==> config.mk <==
export PLATFORM = ihp-sg13g2
export DESIGN_NAME = hilo_unit
export DESIGN_NICKNAME = d
export VERILOG_FILES = /design/src/rtl/hilo_unit.sv
export SDC_FILE = /design/constraint.sdc
export NUM_CORES = 1
export LEC_CHECK = 0
export BUFFER_PORTS_ARGS = -buffer_cell sg13g2_buf_2
export CORE_UTILIZATION = 54
export DETAILED_ROUTE_END_ITERATION = 10
export PLACE_DENSITY = 0.79
export SLEW_MARGIN = 20
export SYNTH_ARGS = -nofsm -noshare
export SYNTH_HDL_FRONTEND = slang
export SYNTH_SLANG_ARGS = --single-unit
==> constraint.sdc <==
create_clock -name clk -period 1.05 [get_ports clk]
set_input_delay 0.105 -clock clk [delete_from_list [all_inputs] [get_ports clk]]
set_output_delay 0.105 -clock clk [all_outputs]
set_load 0.1 [all_outputs]
==> src/rtl/hilo_unit.sv <==
// hilo_unit: architectural HI/LO register stage behind the combinational
// multiplier. A start strobe snapshots the 64-bit product, the unit stays busy
// for a fixed number of cycles, and then commits the snapshot to HI/LO.
// MTHI/MTLO writes and MFHI/MFLO reads are served while idle. Any request made
// while a multiply is in flight raises stall so that upstream holds it.
module hilo_unit #(
    parameter int MULT_LATENCY = 4,
    parameter int DATA_W       = 32
) (
    input  logic              clk,
    input  logic              reset,
    input  logic              start,
    input  logic [DATA_W-1:0] productHI,
    input  logic [DATA_W-1:0] productLO,
    input  logic              mthi,
    input  logic              mtlo,
    input  logic [DATA_W-1:0] wrData,
    input  logic              mfhi,
    input  logic              mflo,
    output logic [DATA_W-1:0] rdData,
    output logic              busy,
    output logic              stall,
    output logic [DATA_W-1:0] hiOut,
    output logic [DATA_W-1:0] loOut
);

    typedef enum logic {
        IDLE = 1'b0,
        BUSY = 1'b1
    } hiloState_t;

    // The counter is loaded with latency-1 so that the commit edge is exactly
    // MULT_LATENCY edges after the accepted start edge.
    localparam logic [3:0] CNT_LOAD = 4'(MULT_LATENCY - 1);

    hiloState_t        state;
    hiloState_t        nextState;
    logic [DATA_W-1:0] hiReg;
    logic [DATA_W-1:0] loReg;
    logic [DATA_W-1:0] pendHi;
    logic [DATA_W-1:0] pendLo;
    logic [3:0]        cnt;
    logic              anyRequest;

    // State register: reset aborts any multiply in flight.
    always_ff @(posedge clk) begin
        if (reset) begin
            state <= IDLE;
        end else begin
            state <= nextState;
        end
    end

    // Next-state logic: leave IDLE on start, return once the countdown hits zero.
    always_comb begin
        nextState = state;
        case (state)
            IDLE: if (start)      nextState = BUSY;
            BUSY: if (cnt == 4'd0) nextState = IDLE;
        endcase
    end

    // Output logic: busy/stall flags and the combinational read port (mfhi wins).
    always_comb begin
        busy       = (state == BUSY);
        anyRequest = start | mthi | mtlo | mfhi | mflo;
        stall      = busy & anyRequest;
        if (mfhi) begin
            rdData = hiReg;
        end else if (mflo) begin
            rdData = loReg;
        end else begin
            rdData = '0;
        end
    end

    // Datapath: snapshot/countdown/commit while busy, MT writes only when idle.
    // A start together with MT writes lets the writes land now; the later
    // commit then overwrites both registers.
    always_ff @(posedge clk) begin
        if (reset) begin
            hiReg  <= '0;
            loReg  <= '0;
            pendHi <= '0;
            pendLo <= '0;
            cnt    <= 4'd0;
        end else if (state == IDLE) begin
            if (start) begin
                pendHi <= productHI;
                pendLo <= productLO;
                cnt    <= CNT_LOAD;
            end
            if (mthi) begin
                hiReg <= wrData;
            end
            if (mtlo) begin
                loReg <= wrData;
            end
        end else begin
            if (cnt == 4'd0) begin
                hiReg <= pendHi;
                loReg <= pendLo;
            end else begin
                cnt <= cnt - 4'd1;
            end
        end
    end

    assign hiOut = hiReg;
    assign loOut = loReg;

endmodule

Word-level counts from Yosys, hierarchy flattened
Index checks and enable logic that the tools add are counted.
{"block": "word_totals", "reg_bits": 133, "input_bits": 103, "output_inout_bits": 98, "word_cells": 37}
{"block": "classes", "add_sub_neg": 1, "eq_ne": 2, "mux": 14, "n_bitwise": 6, "reduce_logical": 8}
{"op": "2-to-1 mux 32 bit", "count": 8}
{"op": "2-to-1 mux 4 bit", "count": 3}
{"op": "AND reduction 2 bit", "count": 4}
{"op": "nonzero test 2 bit", "count": 3}
{"op": "zero test 4 bit", "count": 1}
{"op": "bitwise OR 1 bit", "count": 4}
{"op": "subtractor 4 x 1 -> 4 bit (second input constant)", "count": 1}
{"op": "2-to-1 mux 1 bit", "count": 2}
{"op": "!= test 2 x 1 -> 1 bit (second input constant)", "count": 1}
{"op": "!= test 2 bit (second input constant)", "count": 1}
{"op": "case mux 1 bit (2 select lines)", "count": 1}
{"op": "AND 1 bit", "count": 1}
{"op": "NOT 1 bit", "count": 1}

Depth between registers and ports, before layout
Gate-level depths: netlist of the first run.
{"block": "logic_depth", "ltp_word": 5, "depth_mapped": 8, "depth_no_buf": 4}

Worst setup path after synthesis of the first run
OpenSTA, ideal clock, no wires.
{"block": "synth_timing", "kind": "flip-flop to output port", "start": "register loReg[0] (netlist: loOut[0])", "end": "output rdData[0]", "arrival_ps": 1329, "required_ps": 945, "path_slack_ps": -384, "path_stages_with_launch": 3, "path_buffers": 0, "cell_sequence": "dfrbpq_1 > nand2_1 > o21ai_1"}
{"block": "synth_via", "elab_chain_len": 2}
{"element": "from (decl)", "line_no": "39", "source": "logic [DATA_W-1:0] loReg;"}
{"element": "from (signal assigned)", "line_no": "97", "source": "loReg <= wrData;"}
{"element": "from (signal assigned)", "line_no": "102", "source": "loReg <= pendLo;"}
{"element": "2-to-1 mux 32 bit", "line_no": "70", "source": "end else if (mflo) begin"}
{"element": "2-to-1 mux 32 bit", "line_no": "68", "source": "if (mfhi) begin"}
{"element": "to (decl)", "line_no": "20", "source": "output logic [DATA_W-1:0] rdData,"}
Every way passes these cells.

Final worst setup path of the first run
{"block": "layout_timing", "start": "register cnt[0]", "end": "register loReg[11] (netlist: loOut[11])"}
{"block": "layout_via", "elab_chain_len": 3}
{"element": "from (decl)", "line_no": "42", "source": "logic [3:0] cnt;"}
{"element": "from (signal assigned)", "line_no": "104", "source": "cnt <= cnt - 4'd1;"}
{"element": "zero test 4 bit", "line_no": "100", "source": "if (cnt == 4'd0) begin"}
{"element": "!= test 2 x 1 -> 1 bit (no line)"}
{"element": "AND reduction 2 bit (no line)"}
Every way passes these cells.
A chain may end at the register's enable or synchronous reset.

==> results.json, run 1 <==
{
  "required_ps": 1300,
  "period_share": 1.22,
  "grt_busiest_layer": "Metal2",
  "rsz0062_at_grt": "yes",
  "synth-seq-cells": 133,
  "max-vdd-ir-drop_v": 0.0279,
  "hold_viol": 0,
  "maxCapViolCount": 0,
  "power_mw": 19.8,
  "grt_usage": 0.160,
  "final_area_um2": 21400,
  "port_buffers": 200,
  "syn_inst": 741,
  "clock_latency_ps": 390,
  "yosys.cell_count.top_type": "nand2_1",
  "yosysTopAreaCellShare": 0.530,
  "critPathLaunchType": "flop",
  "cp-end-kind": "flop",
  "firstDrtPassIters": 5,
  "clkSinkCount": 133,
  "drt_iter0_drc": 1364,
  "vias": 9351,
  "fin_ws_ps": -226,
  "use_metal4": 0.0146,
  "p_leak_nw": 374,
  "syn_avg_cell_area_um2": 16.6,
  "slew_viol_final": 0,
  "antenna_found_initial": 0,
  "crit_chain": "or3_1, o21ai_1, buf_2, buf_8, buf_8, o21ai_1, a21oi_1",
  "via_per_inst": 6.96,
  "drt_wl_total_mm": 54.3,
  "finClkSkew_ps": 30.0,
  "synth_ff_type": "dfrbpq_1",
  "worstPathArrival_ps": 1520,
  "grt_pass1_vias": 7790,
  "drc": 0,
  "grt_use_metal3": 0.219,
  "synth_area_um2": 12300,
  "gr-usage-metal2": 0.433,
  "clk_path_buf_depth": 3,
  "routedWlPerCell_um": 40.5,
  "yosys_warnings": 1,
  "cts_htree_levels": 5,
  "diodes": 0,
  "path_class": "reg -> reg",
  "start_util": 0.555,
  "finish.utilization": 0.965,
  "cts_tree": "done",
  "dieArea_um2": 34500,
  "crit_path_top_delay_cell": "o21ai_1",
  "power_density_nw_per_um2": 927,
  "maxClockFrequency_mhz": 784,
  "syn_to_final_growth_pct": 74.0,
  "seq_area_frac_synth": 0.530,
  "hpwl_mm": 24.4,
  "rows": 39,
  "placed_area_um2": 16800,
  "numCtsBuffers": 49,
  "cp_top_family": "compound AO/OA/AOI/OAI gates",
  "max_stage_delay_ps": 230,
  "die_h_um": 186,
  "fin_nets": 1436,
  "synth_largest_area_cell": "dfrbpq_1",
  "worst-path-buf-inv": 3,
  "die_w_um": 186,
  "slew_headroom": 0.889,
  "drtAntennaViolNets": 0,
  "status": "complete, but fails checks",
  "path_max_fanout": 6,
  "grt_pass1_wl_mm": 61.6,
  "gp_congestion": 0.544,
  "hold_class": "in -> reg",
  "min_period_ps": 1280,
  "worst_pin_slew_ps": 279,
  "clock-root-buffer": "buf_8",
  "core_um2": 22100,
  "gr-total-overflow": 0,
  "io_pins": 201,
  "drive_above_1_share": 0.390,
  "synth_area_leaders": "dfrbpq_1, nand2_1, a21oi_1",
  "pre_cts_ws_ps": -192,
  "drv_fanout": 1,
  "grt_max_degree": 17,
  "clk_pin_slew_ps": 30,
  "violations": "max-fanout violations, negative setup slack",
  "synth.top_cells.by_count": "nand2_1, a21oi_1, dfrbpq_1",
  "ys_types": 22,
  "nWellTaps": 0,
  "setup_violations": 134
}
[worst paths after layout]
kind	startpoint	end	slack, ps	depth (start not counted)
worst max-delay path	cnt[0]	loOut[11]	-230	7
worst min-delay path	wrData[14]	loOut[14]	30	4
worst max register to register	cnt[0]	loOut[11]	-230	7
worst min register to register	pendLo[11]	pendLo[11]	310	2
[per-stage QoR]
| stage | cells | hold WS (ps) | TNS, ps |
|---|---|---|---|
| 4_1_cts | 1303 | 0.738 | -945 |
| 3_3_place_gp | 1129 | 276 | 0 |
| 2_1_floorplan | 873 | 211 | -10360 |
| 5_1_grt | 1343 | -13.4 | -16920 |
| 6_report | 1343 | 31.4 | -10300 |
| 3_5_place_dp | 1130 | 278 | -1600 |
[worst reg2reg max path: stages (launching register included)]
cell and delay (ps):
dfrbpq_1 190, or3_1 200, o21ai_1 230, buf_2 150, buf_8 100, buf_8 90
o21ai_1 90, a21oi_1 110
[final cells by class]
type                            instances  area [um^2]
Clock buffer                           56         1550
Clock inverter                          5         27.2
Fill cell                             287          778
Inverter                                4         34.5
Multi-Input combinational cell        537         5180
Sequential cell                       133         6580
Tie cell                              133          965
Timing Repair Buffer                  475         7030
[state kept, by name (all words and copies together), names as in the netlist]
| signal | flops |
|---|---|
| cnt | 4 |
| busy | 1 |
| hiOut | 32 |
| loOut | 32 |
| pendLo | 32 |
| pendHi | 32 |
[layout by cell type (no fill, tap or decap), types with 4 or more instances in the layout]
cell and count:
o21ai_1 100, a21oi_2 74, dfrbpq_1 98, buf_2 189, inv_1 8, dlygate4sd3_1 67, nand2_2 66, buf_8 71
dfrbpq_2 35, buf_16 65, tiehi 133, nand2_1 128, buf_1 119, nor2_1 4, a21oi_1 121, buf_4 20
nor2b_1 32
[power by group]
part / internal [mW] / switching [mW] / total (mW)
Sequential: 7.48 / 0.294 / 7.77
Clock: 4.61 / 2.34 / 6.95
Combinational: 1.93 / 3.15 / 5.08
[layer usage]
layer | up-vias | wire [um]
Metal1 | 3687 | -
Metal2 | 4497 | 25200
Metal3 | 1114 | 19700
Metal4 | 53 | 9040
Metal5 | - | 369
[cell families after synthesis]
kind of cell           count (synthesis)  synth area share
and+or+nand+nor                      241             0.151
buffers and inverters                 70            0.0807
AOI/OAI and AO/OA                    296             0.238
DFF                                  133             0.530
other                                  1          0.000591
[repair_timing]
item | 4_1_cts | 5_1_grt
hold buffers | 67 | 0
setup endpoints to repair | 100 | 161
hold endpoints to repair | 67 | 0
pin swaps | 36 | 55
setup buffers | 47 | 47
cloned | 0 | 0
gates resized for setup | 35 | 163
Power figures use the tool's default switching activity.
==> run 2, diff against run 1 <==
--- a/config.mk
+++ b/config.mk
@@ -6,9 +6,9 @@
 export NUM_CORES = 1
 export LEC_CHECK = 0
 export BUFFER_PORTS_ARGS = -buffer_cell sg13g2_buf_2
-export CORE_UTILIZATION = 54
+export CORE_UTILIZATION = 56
 export DETAILED_ROUTE_END_ITERATION = 10
-export PLACE_DENSITY = 0.79
+export PLACE_DENSITY = 0.81
 export SLEW_MARGIN = 20
 export SYNTH_ARGS = -nofsm -noshare
 export SYNTH_HDL_FRONTEND = slang
==> constraint.sdc (replaced) <==
create_clock -name clk -period 1.5 [get_ports clk]
set_input_delay 0.15 -clock clk [delete_from_list [all_inputs] [get_ports clk]]
set_output_delay 0.15 -clock clk [all_outputs]
set_load 0.1 [all_outputs]
==> run 2 against run 1 <==
The run ends with max-fanout violations unresolved. Critical path depth down 1. Register-to-register slack better by 310 ps. Global-route usage is 3.1 points lower. Worst hold slack improved by 20 ps. Design area fell by 16%. Clock power down 35%. Largest cell class is now flip-flops and latches. Largest power group unchanged. Highest routed layer is now Metal4.
==> results.json, run 2 (synthesis gave the netlist of run 1 again) <==
{
  "via_per_inst": 5.54,
  "use_metal4": 0.00307,
  "worst_pin_slew_ps": 261,
  "grt_usage": 0.130,
  "power_mw": 12.3,
  "hpwl_mm": 23.5,
  "finish.utilization": 0.847,
  "grt_use_metal3": 0.192,
  "gr-usage-metal2": 0.340,
  "drive_above_1_share": 0.251,
  "clkSinkCount": 133,
  "grt_pass1_vias": 6803,
  "clock_latency_ps": 380,
  "vias": 6814,
  "dieArea_um2": 33500,
  "cts_tree": "done",
  "cts_htree_levels": 5,
  "worstPathArrival_ps": 1670,
  "hold_class": "in -> reg",
  "grt_max_degree": 17,
  "status": "complete, but fails checks",
  "rsz0062_at_grt": "no",
  "fin_nets": 1329,
  "hold_viol": 0,
  "core_um2": 21200,
  "required_ps": 1750,
  "drtAntennaViolNets": 0,
  "wl_metal2_mm": 17.8,
  "layout_common_cells": "buf_2, nand2_1, a21oi_1",
  "violations": "max-fanout violations",
  "numCtsBuffers": 49,
  "syn_to_final_growth_pct": 46.5,
  "min_period_ps": 1420,
  "crit_path_top_delay_cell": "dlygate4sd3_1",
  "pre_cts_ws_ps": 240,
  "finClkSkew_ps": 21.9,
  "cp_top_family": "buffers and inverters",
  "path_common_cell": "buf_1",
  "dr_wl_metal3_mm": 13.8,
  "fillers": 724,
  "fin_ws_ps": 79.7,
  "power_density_nw_per_um2": 686,
  "clk_path_buf_depth": 3,
  "drt_iter0_drc": 378,
  "wl_metal4_mm": 1.07,
  "die_h_um": 183,
  "final_common_cell": "buf_2",
  "port_buffers": 200,
  "drt_wl_total_mm": 32.7,
  "slew_headroom": 0.896,
  "grt_pass1_wl_mm": 49.4,
  "maxClockFrequency_mhz": 704,
  "fin_hold_ws_ps": 51.7,
  "clock-root-buffer": "buf_8",
  "start_util": 0.578,
  "nWellTaps": 0,
  "gr-total-overflow": 0,
  "maxCapViolCount": 0,
  "grt_busiest_layer": "Metal2",
  "clk_pin_slew_ps": 30,
  "critPathLaunchType": "flop",
  "cp-end-kind": "flop",
  "p_leak_nw": 381,
  "die_w_um": 183,
  "fin_tns_setup_ps": 0,
  "rows": 38,
  "slew_viol_final": 0,
  "max-vdd-ir-drop_v": 0.0211,
  "setup_violations": 0,
  "drv_fanout": 1,
  "worst-path-buf-inv": 3,
  "max_stage_delay_ps": 370,
  "routedWlPerCell_um": 26.6,
  "gp_congestion": 0.524,
  "postCtsSetupRepairBufs": 0,
  "antenna_found_initial": 0,
  "firstDrtPassIters": 4,
  "path_class": "reg -> reg",
  "period_share": 0.947,
  "crit_chain": "nor2b_2, buf_1, buf_1, nand2_1, a21oi_1, dlygate4sd3_1",
  "path_max_fanout": 8,
  "drc": 0,
  "diodes": 0,
  "io_pins": 201
}
-- run 2: changes by cell type in the layout (fill, tap and decap cells not counted), sizes merged --
cell and delta:
dlygate4sd3 -1, buf -113
-- run 2: power by group --
group,switching (mW),internal (mW),total [mW]
registers,0.176,5.21,5.39
logic,1.75,0.697,2.45
clock network,1.34,3.17,4.50
-- run 2: repair_timing --
action | 4_1_cts | 5_1_grt
setup endpoints to repair | 0 | 3
resized for setup | 0 | 3
hold endpoints to repair | 63 | 1
hold buffers | 65 | 1
-- run 2: worst paths after layout --
kind         startpoint    endpoint  slack (ps)  cells after the start
min reg2reg  pendLo[27]  pendLo[27]         300                      2
max                busy   pendHi[2]          80                      6
min          wrData[19]   loOut[19]          50                      4
max reg2reg        busy   pendHi[2]          80                      6
-- run 2: area by class of cell --
type                            instances  area [um^2]  share of cell area
Multi-Input combinational cell        537         4770               0.265
Sequential cell                       133         6520               0.362
Clock inverter                          5         27.2             0.00151
Tie cell                              133          965              0.0537
Inverter                                4         21.8             0.00121
Timing Repair Buffer                  368         4180               0.232
Clock buffer                           49         1500              0.0836
-- run 2: worst register-to-register path, stage delays in order (launching register included) --
cell and delay, ps:
dfrbpq_1 240, nor2b_2 180, buf_1 230, buf_1 150
nand2_1 70, a21oi_1 60, dlygate4sd3_1 370
-- run 2: routing by layer --
metal	share of wire	vias up
Metal4	0.033	0
Metal5	0	-
Metal2	0.55	3182
Metal3	0.42	167
Metal1	-	3465
-- run 2: through the flow --
stage / std cells / instance area (um^2)
floorplan: 873 / 13200
global placement: 1108 / 15400
detailed placement: 1109 / 15400
CTS: 1228 / 18000
global route: 1229 / 18000
finish: 1229 / 18000
==> run 3, diff against run 2 <==
--- a/config.mk
+++ b/config.mk
@@ -9,6 +9,8 @@
 export CORE_UTILIZATION = 56
 export DETAILED_ROUTE_END_ITERATION = 10
 export PLACE_DENSITY = 0.81
+export REMOVE_ABC_BUFFERS = 1
+export SETUP_SLACK_MARGIN = 0.3
 export SLEW_MARGIN = 20
 export SYNTH_ARGS = -nofsm -noshare
 export SYNTH_HDL_FRONTEND = slang
==> run 3 against run 2 <==
The flow still finishes with violations (max-fanout violations). Clock-buffer cell count is the same. Non-clock buffer count increased by 18. Via count about the same. Power grew 0.71%. Sequential power is essentially flat. First-iteration DRC count increased by 25%. Worst setup slack improved by 240 ps. Worst hold slack improved by 9.2 ps. Register-to-register slack better by 240 ps. Critical path depth unchanged. Critical endpoint is now hiOut[21]. Highest routed layer unchanged.
==> results.json, run 3 (synthesis gave the netlist of run 1 again) <==
{
  "drtAntennaViolNets": 0,
  "crit_path_top_delay_cell": "dfrbpq_2",
  "layout_common_cells": "buf_2, nand2_1, a21oi_1",
  "clock_latency_ps": 370,
  "vias": 6818,
  "violations": "max-fanout violations",
  "hold_class": "in -> reg",
  "io_pins": 201,
  "nWellTaps": 0,
  "max-vdd-ir-drop_v": 0.0100,
  "cp-end-kind": "flop",
  "clkSinkCount": 133,
  "dr_wl_metal3_mm": 13.5,
  "rsz0062_at_grt": "yes",
  "routedWlPerCell_um": 25.6,
  "cts_tree": "done",
  "wl_metal4_mm": 1.30,
  "drive_above_1_share": 0.285,
  "grt_pass1_vias": 6853,
  "max_stage_delay_ps": 200,
  "start_util": 0.578,
  "clk_pin_slew_ps": 30,
  "slew_viol_final": 0,
  "grt_usage": 0.124,
  "required_ps": 1740,
  "syn_to_final_growth_pct": 49.2,
  "core_um2": 21200,
  "finClkSkew_ps": 10.2,
  "maxClockFrequency_mhz": 844,
  "crit_chain": "or3_1, o21ai_1, buf_2, buf_4, o21ai_1, a21oi_2",
  "clk_path_buf_depth": 3,
  "fillers": 675,
  "min_period_ps": 1180,
  "wl_metal2_mm": 17.1,
  "setup_violations": 0,
  "worstPathArrival_ps": 1420,
  "hold_viol": 0,
  "gp_congestion": 0.567,
  "fin_tns_setup_ps": 0,
  "period_share": 0.790,
  "drt_iter0_drc": 472,
  "firstDrtPassIters": 4,
  "clock-root-buffer": "buf_8",
  "drv_fanout": 1,
  "drc": 0,
  "path_max_fanout": 6,
  "critPathLaunchType": "flop",
  "die_h_um": 183,
  "gr-total-overflow": 0,
  "final_common_cell": "buf_2",
  "drt_wl_total_mm": 31.9,
  "grt_max_degree": 17,
  "path_common_cell": "o21ai_1",
  "finish.utilization": 0.863,
  "cts_htree_levels": 5,
  "power_mw": 12.4,
  "fin_nets": 1347,
  "rows": 38,
  "maxCapViolCount": 0,
  "path_class": "reg -> reg",
  "worst_pin_slew_ps": 268,
  "diodes": 0,
  "power_density_nw_per_um2": 678,
  "antenna_found_initial": 0,
  "dieArea_um2": 33500,
  "grt_pass1_wl_mm": 47.7,
  "die_w_um": 183,
  "status": "complete, but fails checks",
  "slew_headroom": 0.893,
  "hpwl_mm": 22.1,
  "via_per_inst": 5.47,
  "port_buffers": 200,
  "numCtsBuffers": 49,
  "p_leak_nw": 372
}
## run 3: report_power, final
part	internal, mW	switching, mW
clock network	3.17	1.34
registers	5.22	0.170
logic	0.769	1.76
## run 3: path summary, 6_finish.rpt
check        slack, ps        from  cells past startpoint   endpoint
max                320      cnt[0]                      6  hiOut[21]
min                 60  wrData[31]                      4  loOut[31]
max reg2reg        320      cnt[0]                      6  hiOut[21]
min reg2reg        300      cnt[3]                      2     cnt[3]
## run 3: per-layer routing
| layer | share of wire | track usage |
|---|---|---|
| Metal2 | 0.54 | 0.324 |
| Metal3 | 0.42 | 0.184 |
| Metal4 | 0.041 | 0.00347 |
| Metal5 | 0 | 0 |
## run 3: repair_timing
action,in CTS,in global routing
hold buffers,65,0
endpoints found under the hold margin,64,0
resized for setup,18,59
pin swaps,0,11
setup buffers,0,14
setup endpoints to repair,57,90
## run 3: final cells by class
cell class	instances	area [um^2]	area share
repair buffers	386	4490	0.245
flip-flops and latches	133	6530	0.356
clock inverters	5	27.2	0.00148
multi-input cells	537	4790	0.261
clock buffers	49	1500	0.0821
tie cells	133	965	0.0527
inverters	4	21.8	0.00119
## run 3: through the flow
| step | area [um^2] | worst slack, ps | hold slack [ps] | std cells |
|---|---|---|---|---|
| after floorplan | 12300 | -2640 | 203 | 807 |
| after global placement | 15300 | 286 | 282 | 1114 |
| after detailed placement | 15300 | 228 | 284 | 1114 |
| after CTS | 18000 | 277 | 42.0 | 1233 |
| after global routing | 18300 | 261 | 46.3 | 1247 |
| final | 18300 | 315 | 61.0 | 1247 |
## run 3: worst max-delay path: cells and delay by family, from the launching register on
family,cells,cell delay (ps)
buffers and inverters,2,320
flip-flops,1,200
AO/OA/AOI/OAI,3,350
AND/OR/NAND/NOR,1,190
